### config.mk
export PLATFORM = asap7
export DESIGN_NAME = sc_level_pacer
export DESIGN_NICKNAME = d
export VERILOG_FILES = /design/src/rtl/sc_level_pacer_pkg.sv /design/src/rtl/sc_tick_counter.sv /design/src/rtl/sc_level_pacer.sv
export SDC_FILE = /design/constraint.sdc
export NUM_CORES = 1
export LEC_CHECK = 0
export ABC_AREA = 1
export BUFFER_PORTS_ARGS = -buffer_cell BUFx3_ASAP7_75t_R
export CAP_MARGIN = 10
export CORE_MARGIN = 2.5
export CORE_UTILIZATION = 65
export CORNER = BC
export CTS_BUF_LIST = BUFx8_ASAP7_75t_R
export DETAILED_ROUTE_END_ITERATION = 10
export HOLD_SLACK_MARGIN = 15.0
export PLACE_DENSITY = 0.89
export SLEW_MARGIN = 20
export SYNTH_ARGS = -nofsm -noshare
export SYNTH_HDL_FRONTEND = slang
export SYNTH_SLANG_ARGS = --single-unit
### constraint.sdc
# times in ps, capacitances in fF
create_clock -name SC_LEVELPACER_CLOCK_50 -period 409 [get_ports SC_LEVELPACER_CLOCK_50]
set_clock_uncertainty 10 [all_clocks]
set_input_delay 20.45 -clock SC_LEVELPACER_CLOCK_50 [delete_from_list [all_inputs] [get_ports SC_LEVELPACER_CLOCK_50]]
set_output_delay 20.45 -clock SC_LEVELPACER_CLOCK_50 [all_outputs]
set_load 1 [all_outputs]
### src/rtl/sc_level_pacer_pkg.sv
// Shared encodings and constant helpers for the level pacer.
package sc_level_pacer_pkg;

  typedef enum logic [1:0] {
    ST_IDLE   = 2'd0,
    ST_RUN    = 2'd1,
    ST_BANNER = 2'd2,
    ST_DONE   = 2'd3
  } pacer_state_e;

  // Width of a stage index; a single stage still needs one bit.
  function automatic int unsigned stage_width(input int unsigned stages);
    int unsigned w;
    w = (stages <= 32'd2) ? 32'd1 : 32'($clog2(stages));
    return w;
  endfunction

  // Load period of a stage, in clocks.
  function automatic int unsigned period_of(input int unsigned base,
                                            input int unsigned step,
                                            input int unsigned stage);
    return base - stage * step;
  endfunction

endpackage

### src/rtl/sc_tick_counter.sv
// Loadable down counter; flags the terminal count while enabled.
module sc_tick_counter #(
  parameter int unsigned               PERIOD_WIDTH = 25,
  parameter logic [PERIOD_WIDTH-1:0]   RESET_VALUE  = '0
) (
  input  logic                    clk,
  input  logic                    rst,
  input  logic                    en,
  input  logic                    reload,
  input  logic [PERIOD_WIDTH-1:0] reload_val,
  output logic                    tick_c
);

  logic [PERIOD_WIDTH-1:0] count_q;

  // Explicit reload wins over counting; terminal count reloads itself.
  always_ff @(posedge clk) begin
    if (rst) begin
      count_q <= RESET_VALUE;
    end else if (reload) begin
      count_q <= reload_val;
    end else if (en) begin
      if (count_q == '0) begin
        count_q <= reload_val;
      end else begin
        count_q <= count_q - PERIOD_WIDTH'(1);
      end
    end
  end

  assign tick_c = en && (count_q == '0);

endmodule

### src/rtl/sc_level_pacer.sv
// Level-driven speed pacer: stage decode, load pulses, promotion banner.
module sc_level_pacer
  import sc_level_pacer_pkg::*;
#(
  parameter int unsigned LEVEL_WIDTH      = 8,
  parameter int unsigned STAGES           = 3,
  parameter int unsigned LEVELS_PER_STAGE = 16,
  parameter int unsigned PERIOD_WIDTH     = 25,
  parameter int unsigned BASE_PERIOD      = 17500000,
  parameter int unsigned PERIOD_STEP      = 2500000,
  parameter int unsigned BANNER_TICKS     = 4
) (
  input  logic                             SC_LEVELPACER_CLOCK_50,
  input  logic                             SC_LEVELPACER_RESET_InHigh,
  input  logic                             SC_LEVELPACER_START_InLow,
  input  logic                             SC_LEVELPACER_PAUSE_InHigh,
  input  logic [LEVEL_WIDTH-1:0]           SC_LEVELPACER_LEVEL_In,
  output logic                             SC_LEVELPACER_LOAD_Out,
  output logic [stage_width(STAGES)-1:0]   SC_LEVELPACER_STAGE_Out,
  output logic                             SC_LEVELPACER_BANNER_Out,
  output logic                             SC_LEVELPACER_DONE_Out,
  output logic [PERIOD_WIDTH-1:0]          SC_LEVELPACER_PERIOD_Out
);

  localparam int unsigned SW = stage_width(STAGES);
  localparam int unsigned BW = (BANNER_TICKS < 32'd2) ? 32'd1 : 32'($clog2(BANNER_TICKS + 1));
  localparam longint LAST_PERIOD =
    longint'(BASE_PERIOD) - longint'(STAGES - 1) * longint'(PERIOD_STEP);

  // Parameter sanity at elaboration.
  if (STAGES < 2) begin : g_chk_stages
    $error("sc_level_pacer: STAGES must be at least 2");
  end
  if (LAST_PERIOD < 2) begin : g_chk_period
    $error("sc_level_pacer: last stage period must be at least 2");
  end
  if (longint'(BASE_PERIOD) >= (longint'(1) << PERIOD_WIDTH)) begin : g_chk_width
    $error("sc_level_pacer: BASE_PERIOD does not fit PERIOD_WIDTH");
  end

  pacer_state_e            state_q, state_d;
  logic [SW-1:0]           stage_q, stage_d;
  logic [BW-1:0]           ban_cnt_q, ban_cnt_d;
  logic [LEVEL_WIDTH-1:0]  level_q;
  logic                    load_q, load_d;
  logic                    banner_q, done_q;
  logic [PERIOD_WIDTH-1:0] period_q;
  logic [SW-1:0]           lvl_stage_c;
  logic                    lvl_final_c;
  logic                    ctr_en_c, ctr_reload_c, tick_c;
  logic [PERIOD_WIDTH-1:0] ctr_reload_val_c;
  logic [PERIOD_WIDTH-1:0] period_tbl [STAGES];

  // Constant per-stage period table.
  for (genvar g = 0; g < STAGES; g++) begin : g_period
    assign period_tbl[g] = PERIOD_WIDTH'(period_of(BASE_PERIOD, PERIOD_STEP, g));
  end

  // Stage decode as a threshold chain over the registered level.
  always_comb begin
    lvl_stage_c = '0;
    for (int unsigned s = 1; s < STAGES; s++) begin
      if (32'(level_q) >= s * LEVELS_PER_STAGE) lvl_stage_c = SW'(s);
    end
  end

  assign lvl_final_c = 32'(level_q) >= STAGES * LEVELS_PER_STAGE;

  // Counter runs only in the undisturbed RUN/BANNER case.
  assign ctr_en_c = ((state_q == ST_RUN) || (state_q == ST_BANNER)) &&
                    !SC_LEVELPACER_PAUSE_InHigh && !lvl_final_c &&
                    (lvl_stage_c == stage_q);

  assign ctr_reload_val_c = period_tbl[stage_d] - PERIOD_WIDTH'(1);

  // Next-state, stage and banner-count logic in priority order.
  always_comb begin
    state_d      = state_q;
    stage_d      = stage_q;
    ban_cnt_d    = ban_cnt_q;
    load_d       = 1'b0;
    ctr_reload_c = 1'b0;
    case (state_q)
      ST_IDLE, ST_DONE: begin
        if (!SC_LEVELPACER_START_InLow) begin
          stage_d      = lvl_stage_c;
          ctr_reload_c = 1'b1;
          state_d      = lvl_final_c ? ST_DONE : ST_RUN;
        end
      end
      ST_RUN, ST_BANNER: begin
        if (SC_LEVELPACER_PAUSE_InHigh) begin
          state_d = state_q;
        end else if (lvl_final_c) begin
          state_d = ST_DONE;
        end else if (lvl_stage_c > stage_q) begin
          stage_d      = lvl_stage_c;
          ctr_reload_c = 1'b1;
          ban_cnt_d    = '0;
          state_d      = ST_BANNER;
        end else if (lvl_stage_c < stage_q) begin
          stage_d      = lvl_stage_c;
          ctr_reload_c = 1'b1;
          state_d      = ST_RUN;
        end else if (state_q == ST_RUN) begin
          load_d = tick_c;
        end else if (tick_c) begin
          if (ban_cnt_q == BW'(BANNER_TICKS - 1)) begin
            state_d      = ST_RUN;
            ctr_reload_c = 1'b1;
          end else begin
            ban_cnt_d = ban_cnt_q + BW'(1);
          end
        end
      end
      default: state_d = ST_IDLE;
    endcase
  end

  // State and registered outputs.
  always_ff @(posedge SC_LEVELPACER_CLOCK_50) begin
    if (SC_LEVELPACER_RESET_InHigh) begin
      state_q   <= ST_IDLE;
      stage_q   <= '0;
      ban_cnt_q <= '0;
      level_q   <= '0;
      load_q    <= 1'b0;
      banner_q  <= 1'b0;
      done_q    <= 1'b0;
      period_q  <= PERIOD_WIDTH'(BASE_PERIOD);
    end else begin
      state_q   <= state_d;
      stage_q   <= stage_d;
      ban_cnt_q <= ban_cnt_d;
      level_q   <= SC_LEVELPACER_LEVEL_In;
      load_q    <= load_d;
      banner_q  <= (state_d == ST_BANNER);
      done_q    <= (state_d == ST_DONE);
      period_q  <= period_tbl[stage_d];
    end
  end

  sc_tick_counter #(
    .PERIOD_WIDTH (PERIOD_WIDTH),
    .RESET_VALUE  (PERIOD_WIDTH'(BASE_PERIOD - 1))
  ) u_tick_counter (
    .clk        (SC_LEVELPACER_CLOCK_50),
    .rst        (SC_LEVELPACER_RESET_InHigh),
    .en         (ctr_en_c),
    .reload     (ctr_reload_c),
    .reload_val (ctr_reload_val_c),
    .tick_c     (tick_c)
  );

  assign SC_LEVELPACER_LOAD_Out   = load_q;
  assign SC_LEVELPACER_STAGE_Out  = stage_q;
  assign SC_LEVELPACER_BANNER_Out = banner_q;
  assign SC_LEVELPACER_DONE_Out   = done_q;
  assign SC_LEVELPACER_PERIOD_Out = period_q;

endmodule

==> reports/metrics.cfg, run 1 <==
[outcome]
status=completed

[flow_run]
max_cap_viol_count=0

[place]
dpl-instance-area_sq_um=47.31
place_hpwl_um=648.1
place_congestion=0.5448
port_buffers=32

[power]
p_per_area_mw_per_mm2=19920
p_leak_nw=30.99
peakVddDrop_v=0.005391
total_power_mw=0.9916

[worst_setup_path]
critPathKind=reg2reg
critPathRequiredTime_ps=426
start_kind=flop
endpoint_kind=flop
crit_arrival_ps=333
crit_fanout=17

[cells_and_area]
fill_cells=315
utilization_pct=77.45
final_area_sq_um=49.78
nets=428
antenna_cells=0
area_growth_pct=12.05
drive_gt1_share_pct=30.70

[die]
initial_utilization_pct=69.12
die_x_um=13.27
coreArea_sq_um=64.27
die-area_sq_um=176.0
io_pins=42
fp.dieH_um=13.27
rows=29

[synth]
synth_area_leaders=DFFHQNx1, NOR2x1, NAND2x1, AOI21x1, OAI21x1
ys_ff_latch=45
synth_cells=378
syn_area_sq_um=44.43
seq_area_frac_synth_pct=29.54
synth_top_area_share_pct=29.54
ys_warn_count=1
yosys.area.top_type=DFFHQNx1
ys_types=31
syn_avg_cell_area_sq_um=0.1175

[clock_network]
cts_made_buffers=5
cts.clk_slew.worst_paths_ps=14
numClockSinks=45
insertion_delay_ps=38
cts_setup_buffers=0
cts_tree=done
cts_root_buf=BUFx8
clk_path_buf_depth=2
cts.htree.levels=2

[sta]
rsz0062_at_grt=no
setup_viol=0
max_slew_margin_pct=59.34
slew_violations=0
post-route-min-period_ps=316.1
finalHoldViolCount=0
fin_crit_sh_pct=77.30
setup_tns_ps=0
worstMarginPinSlew_ps=130.1
timing.fmax_mhz=3163

[detailed_routing]
initialDrtViolationCount=46
drt_first_pass_iters=4
vias_per_cell=6.558
drc=0
wl_um=884
ant_nets=0
avgRoutedWirePerCell_um=1.861
vias=3115

[grt]
grt_pass1_wl_um=1446
grt_max_degree=20
overflow=0
grt_pass1_vias=3077
grt_use_total_pct=6.161

[min_path]
holdCritPathClass=in2reg

flip-flops by register name (all words and copies together), names as in the netlist, 2 cells and up:
register and count:
SC_LEVELPACER_PERIOD_Out 6, SC_LEVELPACER_STAGE_Out 2, ban_cnt_q 3, level_q 4, state_q 2, u_tick_counter.count_q 25
cell usage after synthesis (all sizes together):
cell,instances
OA21,15
NAND2,49
NOR3,4
NOR2,51
DFFHQN,45
AOI211,1
XOR2,6
OAI21,27
AOI21,31
OAI22,1
NAND3,6
AND2,25
AND4,2
TIELO,1
OA211,2
BUF,26
OA22,1
OA31,1
MAJ,1
INV,47
OR2,1
OR4,4
XNOR2,3
OR3,2
AND3,5
AO21,21
per-layer routing:
metal	vias up	wire (um)	global-route usage [%]
M1	1265	-	-
M2	1648	311	12.58
M3	163	469	13.51
M4	39	74	1.784
M5	0	28	1.589
M6	0	0	0
M7	-	0	0
power by group:
part	leakage, nW	internal (mW)	switching [mW]
logic	23.3	0.227	0.319
clock network	0.892	0.0589	0.0600
registers	6.83	0.265	0.0607
total	31.0	0.552	0.440
cell usage in the layout, fill, tap and decap left out, types with 6 or more instances in the layout:
cell and instances:
INVx1 47, DFFHQNx1 45, NOR2x1 45, NAND2x1 44
BUFx3 34, AOI21x1 31, OAI21x1 27, AND2x2 25
AO21x1 21, BUFx2 19, OA21x2 15, NOR2x2 6
XOR2x2 6
path summary, 6_finish.rpt:
check                               end                  startpoint  slack [ps]  cells after the start
max          u_tick_counter.count_q[16]                  state_q[0]          93                      9
min            SC_LEVELPACER_BANNER_Out  SC_LEVELPACER_PAUSE_InHigh          19                      4
max reg2reg  u_tick_counter.count_q[16]                  state_q[0]          93                      9
min reg2reg                ban_cnt_q[2]                ban_cnt_q[2]          30                      1
area by class of cell:
class,instances,area [sq um],area share (%)
Tap cell,58,1.691,3.398
Clock inverter,3,0.2041,0.4101
Sequential cell,45,13.12,26.36
Timing Repair Buffer,53,4.359,8.758
Inverter,47,2.056,4.130
Multi-Input combinational cell,259,27.25,54.75
Clock buffer,5,0.8748,1.757
Tie cell,5,0.2187,0.4394
critical path: stages, from the launching register on:
cell      delay (ps)
DFFHQNx1          56
XNOR2x2           39
NAND2x1           24
INVx1             16
NOR2x1            10
BUFx3             28
INVx1             59
OA21x2            30
OA31x2            20
NAND2x1            7
stage by stage:
stage / hold slack (ps) / setup slack, ps / instances
after floorplan: 12.60 / 136.6 / 382
after global placement: 23.51 / 96.93 / 448
after detailed placement: 23.66 / 95.40 / 448
after CTS: 18.94 / 96.54 / 475
after global routing: 19.07 / 83.26 / 475
final: 19.45 / 92.86 / 475
logic make-up (layout without fill, tap and decap cells):
logic type,count (synthesis),count (layout),synth area share [%]
buffers and inverters,73,108,9.025
other,1,5,0.09846
XOR/XNOR,9,9,3.249
AO/OA/AOI/OAI,100,100,24.88
adder cells (fa/ha/maj),1,1,0.2954
AND/OR/NAND/NOR,149,149,32.92
flip-flops,45,45,29.54
repair_timing:
action	in CTS	in global routing
hold endpoints to repair	27	0
resized for setup	0	0
hold buffers	19	0
No activity file was read; power rests on OpenSTA's default activity.
==> run 2: changes to the inputs <==
--- a/config.mk
+++ b/config.mk
@@ -9,12 +9,12 @@
 export BUFFER_PORTS_ARGS = -buffer_cell BUFx3_ASAP7_75t_R
 export CAP_MARGIN = 10
 export CORE_MARGIN = 2.5
-export CORE_UTILIZATION = 65
+export CORE_UTILIZATION = 54
 export CORNER = BC
 export CTS_BUF_LIST = BUFx8_ASAP7_75t_R
 export DETAILED_ROUTE_END_ITERATION = 10
 export HOLD_SLACK_MARGIN = 15.0
-export PLACE_DENSITY = 0.89
+export PLACE_DENSITY = 0.79
 export SLEW_MARGIN = 20
 export SYNTH_ARGS = -nofsm -noshare
 export SYNTH_HDL_FRONTEND = slang
==> constraint.sdc (replaced) <==
# times in ps, capacitances in fF
create_clock -name SC_LEVELPACER_CLOCK_50 -period 280 [get_ports SC_LEVELPACER_CLOCK_50]
set_clock_uncertainty 10 [all_clocks]
set_input_delay 14 -clock SC_LEVELPACER_CLOCK_50 [delete_from_list [all_inputs] [get_ports SC_LEVELPACER_CLOCK_50]]
set_output_delay 14 -clock SC_LEVELPACER_CLOCK_50 [all_outputs]
set_load 1 [all_outputs]
==> run 2 against run 1 <==
Against the previous run: setup slack worse by 82 ps; utilization down 11 points; maximum frequency up 18%; register-to-register slack worse by 82 ps; flip-flop and latch count unchanged; sequential share of layout area down 1.2 points; total power up 51%; clock power up 55%; die area up 12%; largest power group unchanged; cell count up 6.3%; via count up 1.6%.
==> reports/metrics.cfg, run 2 (same netlist as run 1, synthesis figures left out) <==
[cells_and_area]
antenna_cells=0
fill_cells=412
area_growth_pct=17.33
mostFrequentLayoutCells=BUFx3, INVx1, DFFHQNx1, NOR2x1, NAND2x1
final_cell_count_no_fill=505
drive_gt1_share_pct=34.24
largest_reg_flops=25
regMostFlops=u_tick_counter.count_q
final_common_cell=BUFx3
nets=452

[grt]
overflow=0
grt_pass1_wl_um=1421
grt_max_degree=18
grt_use_total_pct=5.449
grt_pass1_vias=2998

[flow_run]
max_cap_viol_count=0

[outcome]
status=completed

[die]
rows=32
io_pins=42
initial_utilization_pct=57.02
fp.dieH_um=14.07
die-area_sq_um=198.0
coreArea_sq_um=77.92
die_x_um=14.07

[worst_setup_path]
cpPeakStageDelay_ps=46
worst-path-buf-inv=2
critPathRequiredTime_ps=297
critPathTopFamily=simple AND/OR/NAND/NOR gates
cpMaxStageDelayCell=DFFHQNx1
crit_path_cell_trace=NAND2x2, NOR2x2, NAND2x1, NOR2x1, NAND2x2, BUFx3, INVx1, AO21x1, OA21x2, NOR2x1, OAI21x1, AOI21x1
endpoint_kind=flop
critPathKind=reg2reg
crit_arrival_ps=286
start_kind=flop
crit_fanout=7

[power]
pwr-share-comb_pct=57.0
p_leak_nw=33.28
internal-power_mw=0.8543
peakVddDrop_v=0.009108
p_switching_mw=0.6433
p_seq_share_pct=30.6
p_per_area_mw_per_mm2=28730
power_frac_clock_pct=12.4
swShare_pct=42.96

[clock_network]
cts_tree=done
insertion_delay_ps=38
numClockSinks=45
cts_resized=0
cts.clk_slew.worst_paths_ps=14
clk_path_buf_depth=2
cts_root_buf=BUFx8
cts.htree.levels=2
holdBufCountCts=24
cts_made_buffers=5
cts_setup_buffers=0

[sta]
setup_viol=0
worstMarginPinSlew_ps=106.5
max_slew_margin_pct=66.72
timing.fmax_mhz=3718
rsz0062_at_grt=no
finalHoldViolCount=0
fin_crit_sh_pct=96.06
slew_violations=0
setup_tns_ps=0
post-route-min-period_ps=269.0

[detailed_routing]
vias_per_cell=6.267
vias=3165
avgRoutedWirePerCell_um=1.715
drt_first_pass_iters=3
wl_um=866
drc=0
initialDrtViolationCount=28
ant_nets=0

[min_path]
holdCritPathClass=in2reg

[place]
place_congestion=0.5245
port_buffers=32
post-place-cells=473
place_hpwl_um=658.7

-- run 2: power by group through the flow --
| stage | clock network (mW) | registers [mW] | logic (mW) |
|---|---|---|---|
| finish | 0.185 | 0.459 | 0.854 |
| global route | 0.193 | 0.464 | 0.894 |
| CTS | 0.186 | 0.460 | 0.858 |
| detailed placement | 0 | 0.468 | 0.844 |
| global placement | 0 | 0.466 | 0.838 |
| floorplan | 0 | 0.470 | 0.695 |
-- run 2: metal layers --
metal / wire length, um / GRT usage (%) / up-vias / part of all wire [%]
M1: - / - / 1313 / -
M2: 313 / 11.11 / 1681 / 36
M3: 479 / 12.62 / 134 / 55
M4: 54 / 1.203 / 37 / 6.2
M5: 19 / 1.021 / 0 / 2.2
M6: 0 / 0 / 0 / 0
M7: 0 / 0 / - / 0
-- run 2: layout make-up --
type	instances	area [sq um]	area share, %
tie cells	5	0.2187	0.4196
multi-input cells	259	27.25	52.28
clock buffers	6	1.050	2.014
flip-flops and latches	45	13.12	25.17
repair buffers	77	6.444	12.36
inverters	47	2.056	3.944
well taps	64	1.866	3.580
clock inverters	2	0.1166	0.2238
-- run 2: through the flow --
step           power (mW)  area (sq um)  utilization [%]  worst slack (ps)  hold WS, ps
4_1_cts             1.504         52.12            66.90             13.68        15.62
5_1_grt             1.552         52.12            66.90             2.837        16.99
3_5_place_dp        1.312         49.21            63.15             12.42        17.10
2_1_floorplan       1.166         44.60                -             7.606        6.153
6_report            1.498         52.12            66.90             11.03        15.06
3_3_place_gp        1.304         49.21            63.15             15.46        17.14
-- run 2: final timing paths --
| kind | startpoint | end | slack [ps] | depth (start not counted) |
|---|---|---|---|---|
| max | u_tick_counter.count_q[1] | u_tick_counter.count_q[13] | 11 | 12 |
| min | SC_LEVELPACER_START_InLow | SC_LEVELPACER_DONE_Out | 15 | 5 |
| max reg2reg | u_tick_counter.count_q[1] | u_tick_counter.count_q[13] | 11 | 12 |
| min reg2reg | ban_cnt_q[2] | ban_cnt_q[2] | 29 | 1 |
-- run 2: worst min-delay path: cells and delay by family --
family	cells	cell delay (ps)
AO/OA/AOI/OAI	2	25
buffers and inverters	3	34
==> run 3: changes to the inputs <==
--- a/config.mk
+++ b/config.mk
@@ -15,6 +15,7 @@
 export DETAILED_ROUTE_END_ITERATION = 10
 export HOLD_SLACK_MARGIN = 15.0
 export PLACE_DENSITY = 0.79
+export RECOVER_POWER = 25
 export SLEW_MARGIN = 20
 export SYNTH_ARGS = -nofsm -noshare
 export SYNTH_HDL_FRONTEND = slang
==> run 3 against run 2 <==
Against the previous run: worst hold slack about the same; maximum frequency about the same; global-route usage unchanged; utilization decreased by 0.26 points; sequential share of layout area increased by 0.099 points; register-to-register slack about the same; via count increased by 0.44%; final area decreased by 0.39%; largest power group unchanged; critical path depth unchanged; die area unchanged.
==> reports/metrics.cfg, run 3 (same netlist as run 1, synthesis figures left out) <==
[cells_and_area]
mostFrequentLayoutCells=INVx1, DFFHQNx1, NOR2x1
antenna_cells=0
fill_cells=418
drive_gt1_share_pct=34.24
area_growth_pct=16.87
final_common_cell=INVx1
final_cell_count_no_fill=505
largest_reg_flops=25
nets=452
regMostFlops=u_tick_counter.count_q

[sta]
max_slew_margin_pct=66.71
post-route-min-period_ps=269.1
setup_viol=0
rsz0062_at_grt=no
setup_tns_ps=0
fin_crit_sh_pct=96.11
whs_ps=15.10
finalHoldViolCount=0
slew_violations=0
timing.fmax_mhz=3716
worstMarginPinSlew_ps=106.5

[min_path]
min_path_cells=5
worstHoldEndpoint=SC_LEVELPACER_DONE_Out
holdCritPathClass=in2reg
worstHoldStart=SC_LEVELPACER_START_InLow

[worst_setup_path]
r2r-end=u_tick_counter.count_q[13]
critPathKind=reg2reg
rr_startpoint=u_tick_counter.count_q[1]
crit_fanout=7
r2r_slack_ps=11
crit_arrival_ps=287
ff2ff_path_depth=12
start_kind=flop
critPathRequiredTime_ps=297
endpoint_kind=flop

[power]
total_power_mw=1.490
p_leak_nw=32.83
p_per_area_mw_per_mm2=28690
peakVddDrop_v=0.009011

[grt]
grt_pass1_wl_um=1421
grt_pass1_vias=2998
grt_max_degree=18
grt_use_total_pct=5.449
overflow=0

[detailed_routing]
wl_um=868
drc=0
ant_nets=0
drt_first_pass_iters=3
vias_per_cell=6.295
avgRoutedWirePerCell_um=1.719
vias=3179
wl_m4_um=54
dr.max_layer_used=M5
initialDrtViolationCount=31
m2_length_um=314
dr_wl_m3_um=480

[die]
fp.dieH_um=14.07
die_x_um=14.07
io_pins=42
rows=32
initial_utilization_pct=57.02
coreArea_sq_um=77.92
die-area_sq_um=198.0

[outcome]
status=completed

[clock_network]
cts.clk_slew.worst_paths_ps=14
cts_resized=0
cts_tree=done
cts_root_buf=BUFx8
clk_path_buf_depth=2
insertion_delay_ps=38
cts_setup_buffers=0
cts.htree.levels=2
cts_made_buffers=5
numClockSinks=45

[place]
place_hpwl_um=658.7
port_buffers=32
place_congestion=0.5245
post-place-cells=473

[flow_run]
max_cap_viol_count=0

[run 3: cell count changes in the layout (fill, tap and decap cells not counted)]
cell   change
BUFx2     +14
BUFx3     -14
[run 3: per-layer routing]
layer	track usage, %	vias to the layer above
M2	11.11	1688
M3	12.62	141
M1	-	1313
M7	0	-
M4	1.203	37
M5	1.021	0
M6	0	0
[run 3: through the flow]
stage          setup WS, ps  instance area [sq um]  util (%)
2_1_floorplan         7.606                  44.60         -
3_3_place_gp          15.46                  49.21     63.15
4_1_cts               13.68                  52.12     66.90
6_report              10.89                  51.92     66.64
5_1_grt               2.837                  51.92     66.64
3_5_place_dp          12.42                  49.21     63.15
[run 3: worst max-delay path by stage]
stage | from | endpoint | slack, ps | cells after the start
final | u_tick_counter.count_q[1] | u_tick_counter.count_q[13] | 11 | 12
after global routing | u_tick_counter.count_q[2] | u_tick_counter.count_q[24] | 3 | 14
after CTS | u_tick_counter.count_q[1] | u_tick_counter.count_q[13] | 14 | 12
after detailed placement | u_tick_counter.count_q[1] | u_tick_counter.count_q[3] | 12 | 12
after global placement | level_q[7] | u_tick_counter.count_q[2] | 15 | 12
after floorplan | level_q[7] | u_tick_counter.count_q[14] | 8 | 12
[run 3: worst max-delay path, stage by stage (launching register included)]
cell and delay (ps):
DFFHQNx1 46, NAND2x2 15, NOR2x2 15, NAND2x1 19, NOR2x1 20, NAND2x2 17, BUFx3 21, INVx1 27
AO21x1 23, OA21x2 13, NOR2x1 10, OAI21x1 9, AOI21x1 9
[run 3: repair_timing]
item                                    4_1_cts  5_1_grt
hold buffers                                 24        0
endpoints found under the setup margin        0        0
endpoints found under the hold margin        31        0
[run 3: power by group]
part,switching (mW),internal [mW]
logic,0.486,0.360
registers,0.0713,0.387
clock network,0.0854,0.0998
[run 3: layout make-up]
type | count | area, sq um | share of cell area (%)
Tap cell | 64 | 1.866 | 3.594
Sequential cell | 45 | 13.12 | 25.27
Tie cell | 5 | 0.2187 | 0.4212
Clock inverter | 2 | 0.1166 | 0.2247
Inverter | 47 | 2.056 | 3.960
Multi-Input combinational cell | 259 | 27.25 | 52.49
Clock buffer | 6 | 1.050 | 2.022
Timing Repair Buffer | 77 | 6.240 | 12.02
